===== config.mk =====
export PLATFORM = asap7
export DESIGN_NAME = ifid_skid_reg
export DESIGN_NICKNAME = d
export VERILOG_FILES = /design/src/rtl/ifid_skid_reg.sv
export SDC_FILE = /design/constraint.sdc
export NUM_CORES = 1
export LEC_CHECK = 0
export BUFFER_PORTS_ARGS = -buffer_cell BUFx2_ASAP7_75t_R
export CAP_MARGIN = 0
export CORE_UTILIZATION = 61
export CORNER = TC
export CTS_CLUSTER_SIZE = 20
export DETAILED_ROUTE_END_ITERATION = 10
export PLACE_DENSITY = 0.87
export SETUP_SLACK_MARGIN = 50.0
export SLEW_MARGIN = 20
export SYNTH_ARGS = -nofsm -noshare
export SYNTH_HDL_FRONTEND = slang
export SYNTH_SLANG_ARGS = --single-unit

===== constraint.sdc =====
# times in ps, capacitances in fF
create_clock -name clk -period 320 [get_ports clk]
set_input_delay 48 -clock clk [delete_from_list [all_inputs] [get_ports clk]]
set_output_delay 48 -clock clk [all_outputs]
set_load 2 [all_outputs]

===== src/rtl/ifid_skid_reg.sv =====
// ----------------------------------------------------------------------------
// ifid_skid_reg
//
// IF/ID pipeline register with a two-entry skid buffer. Fetch pushes
// {pc, instr} pairs with a valid/ready handshake and decode pops them the same
// way. Entries leave in strict FIFO order. A flush squashes every entry, and
// the decode side sees NOP_INSTR whenever no valid entry is held. The hazard
// unit's stall flag is passed through one register stage.
//
// Ports:
//   clk        rising-edge clock
//   rst        asynchronous reset, active low
//   in_valid   fetch presents a valid PC/instruction
//   in_ready   buffer can accept an entry this cycle (depends on state only)
//   in_pc      PC+2 from fetch
//   in_instr   fetched instruction
//   out_valid  head entry is valid
//   out_ready  decode consumes the head entry this cycle
//   out_pc     head entry PC
//   out_instr  head entry instruction, or NOP_INSTR when out_valid is low
//   flush      synchronous squash of all entries
//   stall_in   stall flag from the hazard unit
//   stall_out  stall_in delayed by one clock
//   occupancy  number of valid entries, 0..2
// ----------------------------------------------------------------------------
module ifid_skid_reg #(
  parameter int unsigned          PC_W      = 16,
  parameter int unsigned          INSTR_W   = 16,
  parameter logic [INSTR_W-1:0]   NOP_INSTR = 16'h0800
) (
  input  logic               clk,
  input  logic               rst,
  input  logic               in_valid,
  output logic               in_ready,
  input  logic [PC_W-1:0]    in_pc,
  input  logic [INSTR_W-1:0] in_instr,
  output logic               out_valid,
  input  logic               out_ready,
  output logic [PC_W-1:0]    out_pc,
  output logic [INSTR_W-1:0] out_instr,
  input  logic               flush,
  input  logic               stall_in,
  output logic               stall_out,
  output logic [1:0]         occupancy
);

  // The state encoding doubles as the entry count.
  typedef enum logic [1:0] {
    EMPTY = 2'd0,
    ONE   = 2'd1,
    FULL  = 2'd2
  } state_t;

  state_t             state_r;
  logic [PC_W-1:0]    head_pc_r;
  logic [INSTR_W-1:0] head_instr_r;
  logic [PC_W-1:0]    skid_pc_r;
  logic [INSTR_W-1:0] skid_instr_r;
  logic               stall_r;

  logic               push_s;
  logic               pop_s;

  // Handshake decode: in_ready comes only from the state register, so no
  // combinational path runs from out_ready or in_valid to in_ready.
  always_comb begin
    in_ready  = (state_r != FULL);
    out_valid = (state_r != EMPTY);
    push_s    = in_valid & in_ready;
    pop_s     = out_valid & out_ready;
  end

  // Output presentation: stale head data is masked with NOP when invalid.
  always_comb begin
    out_pc    = head_pc_r;
    occupancy = state_r;
    stall_out = stall_r;
    if (out_valid) begin
      out_instr = head_instr_r;
    end else begin
      out_instr = NOP_INSTR;
    end
  end

  // Buffer state machine, storage and stall passthrough.
  always_ff @(posedge clk or negedge rst) begin
    if (!rst) begin
      state_r      <= EMPTY;
      head_pc_r    <= '0;
      head_instr_r <= NOP_INSTR;
      skid_pc_r    <= '0;
      skid_instr_r <= NOP_INSTR;
      stall_r      <= 1'b0;
    end else begin
      stall_r <= stall_in;
      if (flush) begin
        // Same-cycle push is dropped; data registers keep stale contents.
        state_r <= EMPTY;
      end else begin
        case (state_r)
          EMPTY: begin
            if (push_s) begin
              state_r      <= ONE;
              head_pc_r    <= in_pc;
              head_instr_r <= in_instr;
            end else begin
              state_r <= EMPTY;
            end
          end
          ONE: begin
            if (push_s && pop_s) begin
              // Head is consumed and replaced in the same cycle.
              head_pc_r    <= in_pc;
              head_instr_r <= in_instr;
            end else if (push_s) begin
              state_r      <= FULL;
              skid_pc_r    <= in_pc;
              skid_instr_r <= in_instr;
            end else if (pop_s) begin
              state_r <= EMPTY;
            end else begin
              state_r <= ONE;
            end
          end
          FULL: begin
            // No push can arrive here because in_ready is low.
            if (pop_s) begin
              state_r      <= ONE;
              head_pc_r    <= skid_pc_r;
              head_instr_r <= skid_instr_r;
            end else begin
              state_r <= FULL;
            end
          end
          default: begin
            state_r <= EMPTY;
          end
        endcase
      end
    end
  end

endmodule


==> summary.txt, run 1 <==
Run status
  – Status: finished clean

Floorplan
  – Initial Util: 63.7%
  – Die ar.: 126 um^2
  – # IOs: 75
  – Row count: 33
  – Core ar.: 81.8 um^2
  – Die Y: 11.2 um
  – Die X: 11.2 um

Clock tree
  – TritonCTS clock tree: built
  – Root buffer cell: BUFx2
  – CTS sink cnt: 67
  – Worst-Skew Late Latency: 66 ps
  – Cts bufs inserted: 9
  – Clock buffer depth: 2
  – Worst-path clk slew: 35 ps
  – Htree depth: 3

GRT
  – Grt ovf: 0
  – First-pass GRT wire length: 1730 um
  – Vias in the first global route: 3677
  – Largest net degree at the start of global routing: 66
  – Gr usage total: 10.7%

Critical path
  – Nature of the critical path endpoint: flop
  – Worst EP required: 369 ps
  – WS Path Type: flop to flop
  – Crit Path Max Fanout: 65
  – Startpoint types: flop
  – CP cell instances: BUFx3 > BUFx3 > NOR2x1 > AND4x1 > BUFx12 > AO21x2
  – Max incr delay on CP: 71 ps
  – Slowest CP cell: DFFASRHQNx1
  – CP dominant cell by count: BUFx3
  – Crit path DAT: 342 ps

STA
  – Max Fclk: 3420 MHz
  – Post-Route Skew: 6.12 ps
  – Slew of the pin with the lowest slew margin: 109 ps
  – Fin crit period: 293 ps
  – Rel. slew slack: 65.9%
  – Final Worst Setup Slack: 27.2 ps
  – Final-report hold violation count: 0
  – Setup TNS Final: 0 ps
  – Max-slew violation count: 0
  – RSZ-0062 raised after global routing: true
  – Final setup fails: 0
  – Period utilisation layout: 91.5%

Placed design
  – Setup Slack @ Placement: 58.6 ps
  – GPL Wtd Cong: 0.544
  – Post-DP HPWL: 698 um
  – Port-buffer cells: 74

Yosys
  – Post-synth top area share: 48.8%
  – Synth cell types: 20
  – Most common cell in the netlist: DFFASRHQNx1
  – Predominant post-synthesis flop cell: DFFASRHQNx1
  – Post-synth top cells: DFFASRHQNx1 (67), AOI21x1 (65), NOR2x1 (49)
  – Cell Area, Synth: 52.1 um^2
  – Fraction of registers with async set/reset: 100%
  – Syn Inst Count: 345
  – Yosys reg bits: 67
  – Area contributors post-synth: DFFASRHQNx1 (49%), AOI21x1 (15%), NOR2x1 (8.2%)
  – Cell taking the most area after synthesis: DFFASRHQNx1
  – Yosys warnings: 1
  – Seq/Total Area, Yosys: 48.8%
  – Mean Syn Cell Area: 0.151 um^2

Final layout
  – Fillers: 376
  – # diodes: 0
  – Layout net count: 554
  – Final Core Density: 81.6%
  – Area Overhead vs Synth: 28.1%
  – Share of cells above drive strength 1: 38.8%

Route
  – Initial DRC Count: 117
  – Total Wirelength: 1100 um
  – Post-route DRC: 0
  – WL/cell: 1.87 um
  – Vias/cell: 6.70
  – TritonRoute pass-1 iters: 4
  – DR vias: 3934
  – Antenna Violating Nets Remaining: 0

Flow run
  – Max cap viols: 0

Power and ir drop
  – IR drop worst, VDD: 3.10 mV
  – Leak: 47.2 nW
  – PD cells: 11100 nW/um^2
  – Total power: 744 uW

Min path
  – Worst Hold Class: input port to flop
[critical path, delay by kind of cell (launching register included)]
family,cells,cell delay [ps]
flip-flops,1,71
AO/OA/AOI/OAI,1,40
AND/OR/NAND/NOR,2,50
buffers and inverters,3,85
[metal layers]
layer	wire, um	vias to the layer above	track usage (%)	share of wire (%)
M2	357	2124	23.3	33
M4	144	52	3.45	13
M6	0	0	0	0
M3	540	330	21.4	49
M7	0	-	0	0
M5	56	0	4.42	5.1
M1	-	1428	-	-
[where the power goes]
group	internal, mW	total [mW]	switching (mW)	leakage (nW)
Sequential	0.300	0.343	0.0429	12.2
Clock	0.0690	0.162	0.0927	1.72
Combinational	0.128	0.239	0.111	33.3
[layout by cell type, fill, tap and decap left out, types with 2 or more instances in the layout]
master | netlist | final
BUFx8 | 0 | 3
AOI21x1 | 65 | 65
BUFx3 | 9 | 29
NOR2x1 | 49 | 47
NOR2x2 | 1 | 3
OA21x2 | 32 | 32
BUFx12f | 2 | 3
BUFx6f | 6 | 8
NAND2x1 | 5 | 5
AO21x1 | 47 | 47
INVx1 | 21 | 19
TIEHIx1 | 1 | 67
AO21x2 | 20 | 20
INVx4 | 0 | 3
BUFx2 | 12 | 91
DFFASRHQNx1 | 67 | 67
INVx3 | 0 | 2
[flip-flops by register name (all words and copies together), names as in the netlist]
register and flops:
skid_pc_r 16, out_pc 16, head_instr_r 16, stall_out 1
skid_instr_r 16, occupancy 2
[kinds of logic after synthesis]
logic type	count (synthesis)	share of synthesized area, %
other	1	0.0840
and+or+nand+nor	59	10.0
AOI/OAI and AO/OA	165	32.9
buffers and inverters	53	8.20
DFF	67	48.8
[worst paths after layout]
kind / start / to / slack, ps / depth (start not counted)
max: occupancy[0] / skid_pc_r[5] / 27 / 6
min: in_pc[11] / skid_pc_r[11] / 2 / 2
max reg2reg: occupancy[0] / skid_pc_r[5] / 27 / 6
min reg2reg: skid_instr_r[2] / head_instr_r[2] / 68 / 2
max in group asynchronous: rst / head_instr_r[1] / 215 / 3
min in group asynchronous: rst / head_instr_r[6] / 5 / 2
[layout make-up]
type                       instances  area, um^2  share of cell area, %
timing repair buffer             125        11.2                   16.8
clock inverter                     3       0.233                  0.350
clock buffer                      13        1.28                   1.92
sequential                        67        25.4                   38.1
tie                               67        2.93                   4.39
tap                               66        1.92                   2.88
multi-input combinational        224        22.6                   33.9
inverter                          22        1.06                   1.60
[stage by stage]
step                area [um^2]  instances  hold slack [ps]
floorplan                  55.0        411             21.3
global placement           60.2        532             53.4
detailed placement         60.2        532             53.7
CTS                        64.3        565            0.770
global route               66.7        587            -1.37
finish                     66.7        587             2.17
[timing repair]
item,in CTS,in global routing
resized for setup,26,24
hold buffers,6,18
setup buffers,10,4
hold endpoints to repair,19,18
gates cloned,1,0
pin swaps,2,3
endpoints found under the setup margin,20,72
(Power assumes the default switching activity.)
==> run 2: changes to the inputs <==
--- a/config.mk
+++ b/config.mk
@@ -7,11 +7,11 @@
 export LEC_CHECK = 0
 export BUFFER_PORTS_ARGS = -buffer_cell BUFx2_ASAP7_75t_R
 export CAP_MARGIN = 0
-export CORE_UTILIZATION = 61
+export CORE_UTILIZATION = 51
 export CORNER = TC
 export CTS_CLUSTER_SIZE = 20
 export DETAILED_ROUTE_END_ITERATION = 10
-export PLACE_DENSITY = 0.87
+export PLACE_DENSITY = 0.78
 export SETUP_SLACK_MARGIN = 50.0
 export SLEW_MARGIN = 20
 export SYNTH_ARGS = -nofsm -noshare
==> constraint.sdc (replaced) <==
# times in ps, capacitances in fF
create_clock -name clk -period 256 [get_ports clk]
set_input_delay 38.4 -clock clk [delete_from_list [all_inputs] [get_ports clk]]
set_output_delay 38.4 -clock clk [all_outputs]
set_load 2 [all_outputs]
==> summary.txt, run 2 (synthesis gave the netlist of run 1 again) <==
Run status
  – Status: finished with violations (was finished clean)
  – Failing checks: negative setup slack

Route
  – Vias/cell: 6.67 (was 6.70)
  – DR vias: 4296 (was 3934)
  – Initial DRC Count: 72 (was 117)
  – Post-route DRC: 0 (unchanged)
  – TritonRoute pass-1 iters: 4 (unchanged)
  – Total Wirelength: 1330 um (was 1100 um)
  – Antenna Violating Nets Remaining: 0 (unchanged)
  – WL/cell: 2.06 um (was 1.87 um)

Floorplan
  – Row count: 37 (was 33)
  – Initial Util: 51.9% (was 63.7%)
  – # IOs: 75 (unchanged)
  – Die Y: 12.1 um (was 11.2 um)
  – Die X: 12.1 um (was 11.2 um)
  – Die ar.: 147 um^2 (was 126 um^2)
  – Core ar.: 100 um^2 (was 81.8 um^2)

Power and ir drop
  – Clock power frac: 21.6% (was 21.7%)
  – Int Pwr: 688 uW (was 497 uW)
  – Net switching power: 325 uW (was 246 uW)
  – IR drop worst, VDD: 5.75 mV (was 3.10 mV)
  – Leak: 63.5 nW (was 47.2 nW)
  – Sw frac: 32.1% (was 33.1%)
  – Total power: 1.01 mW (was 744 uW)
  – Seq pwr share: 43.6% (was 46.1%)
  – Combinational Power Share: 34.8% (was 32.2%)
  – PD cells: 13400 nW/um^2 (was 11100 nW/um^2)

Clock tree
  – TritonCTS clock tree: built (unchanged)
  – Cts bufs inserted: 9 (unchanged)
  – Worst-Skew Late Latency: 65 ps (was 66 ps)
  – Root buffer cell: BUFx2 (unchanged)
  – Worst-path clk slew: 35 ps (about the same)
  – CTS sink cnt: 67 (unchanged)
  – Htree depth: 3 (unchanged)
  – Clock buffer depth: 2 (unchanged)

STA
  – Final Worst Setup Slack: -19.7 ps (was 27.2 ps)
  – Min Hold Slack: 7.44 ps (was 2.17 ps)
  – Period utilisation layout: 108% (was 91.5%)
  – Final-report hold violation count: 0 (unchanged)
  – Max-slew violation count: 0 (unchanged)
  – Fin crit period: 276 ps (was 293 ps)
  – Final setup fails: 84 (was 0)
  – Slew of the pin with the lowest slew margin: 94.6 ps (was 109 ps)
  – Setup TNS Final: -1003 ps (was 0 ps)
  – Rel. slew slack: 70.4% (was 65.9%)
  – RSZ-0062 raised after global routing: true (unchanged)
  – Post-Route Skew: 6.77 ps (was 6.12 ps)
  – Max Fclk: 3630 MHz (was 3420 MHz)

Min path
  – Worst Hold Path EP: skid_pc_r[9] (was skid_pc_r[11])
  – Hold path cells: 3 (was 2)
  – Worst Hold Class: input port to flop (unchanged)
  – Worst Min Path Start: in_pc[9] (was in_pc[11])

GRT
  – Gr usage total: 10.7% (about the same)
  – First-pass GRT wire length: 2000 um (was 1730 um)
  – Grt ovf: 0 (unchanged)
  – Largest net degree at the start of global routing: 36 (was 66)
  – Vias in the first global route: 4007 (was 3677)

Critical path
  – Launching point of the worst reg2reg path: occupancy[0] (unchanged)
  – Reg2reg end: skid_pc_r[5] (unchanged)
  – Reg2Reg Depth: 8 (was 6)
  – Nature of the critical path endpoint: flop (unchanged)
  – R2r setup slk: -20 ps (was 27 ps)
  – Worst EP required: 317 ps (was 369 ps)
  – Crit path DAT: 337 ps (was 342 ps)
  – WS Path Type: flop to flop (unchanged)
  – Crit Path Max Fanout: 5 (was 65)
  – Startpoint types: flop (unchanged)

Placed design
  – Placed Area: 61.9 um^2 (was 60.2 um^2)
  – Post-DP HPWL: 714 um (was 698 um)
  – GPL Wtd Cong: 0.528 (was 0.544)
  – Port-buffer cells: 74 (unchanged)

Final layout
  – Area Overhead vs Synth: 45.1% (was 28.1%)
  – # diodes: 0 (unchanged)
  – Leading cell type in the layout, fill and taps excluded: BUFx2 (unchanged)
  – Share of cells above drive strength 1: 49.1% (was 38.8%)
  – Most frequent cells in the layout: BUFx2 (89), DFFASRHQNx1 (67), TIEHIx1 (67) (was BUFx2 (91), DFFASRHQNx1 (67), TIEHIx1 (67))
  – Layout net count: 603 (was 554)
  – Fillers: 418 (was 376)
  – Final Cell Area: 75.6 um^2 (was 66.7 um^2)

Flow run
  – Max cap viols: 0 (unchanged)
## run 2: changes by cell type in the layout (fill, tap and decap cells not counted), moves of 2 or more
cell,delta
BUFx2,-2
NOR2x1,-28
BUFx6f,+19
BUFx3,+25
BUFx12f,+9
NOR2x2,+28
INVx3,-2
## run 2: per-layer routing
layer / wire (um) / share of wire [%] / up-vias / track usage [%]
M6: 0 / 0 / 0 / 0
M3: 663 / 50 / 413 / 21.5
M5: 59 / 4.4 / 0 / 3.97
M7: 0 / 0 / - / 0
M4: 177 / 13 / 68 / 2.49
M1: - / - / 1526 / -
M2: 428 / 32 / 2289 / 24.6
## run 2: what timing repair did
action / in CTS / in global routing
endpoints found under the setup margin: 97 / 103
setup buffers: 19 / 8
pin swaps: 8 / 4
cloned: 14 / 2
hold buffers: 38 / 1
resized for setup: 118 / 27
hold endpoints to repair: 49 / 1
## run 2: per-stage QoR
stage / instances / utilization [%] / setup WS, ps
after CTS: 633 / 73.1 / -7.21
after global routing: 644 / 75.3 / -26.2
after global placement: 546 / 61.7 / 17.3
after detailed placement: 546 / 61.7 / 9.26
final: 644 / 75.3 / -19.7
after floorplan: 411 / - / 32.6
## run 2: layout make-up
type	instances	area, um^2	area share, %
inverter	22	1.06	1.41
tap	74	2.16	2.86
multi-input combinational	224	24.3	32.1
tie	67	2.93	3.88
sequential	67	25.4	33.6
clock buffer	16	1.71	2.26
timing repair buffer	174	18.1	23.9
## run 2: worst max path at each step
| stage | from | to | slack (ps) | depth (start not counted) |
|---|---|---|---|---|
| detailed placement | occupancy[0] | head_instr_r[13] | 9 | 5 |
| floorplan | occupancy[0] | out_pc[2] | 33 | 7 |
| global placement | occupancy[0] | out_pc[11] | 17 | 5 |
| CTS | occupancy[1] | out_instr[2] | -7 | 4 |
| finish | occupancy[0] | skid_pc_r[5] | -20 | 8 |
| global route | occupancy[0] | skid_pc_r[11] | -26 | 8 |
## run 2: worst max-delay path, cell delays in order, from the launching register on
cell and delay [ps]:
DFFASRHQNx1 71, BUFx3 30, BUFx6f 19, NOR2x2 11, AND4x2 50, BUFx6f 28, BUFx12f 21, NOR2x2 10
AO21x2 26
## run 2: power by group through the flow
| stage | Combinational [mW] | Clock [mW] | Sequential (mW) |
|---|---|---|---|
| 2_1_floorplan | 0.224 | 0 | 0.435 |
| 3_3_place_gp | 0.275 | 0 | 0.441 |
| 3_5_place_dp | 0.279 | 0 | 0.443 |
| 4_1_cts | 0.331 | 0.217 | 0.438 |
| 5_1_grt | 0.368 | 0.227 | 0.446 |
| 6_report | 0.353 | 0.218 | 0.442 |
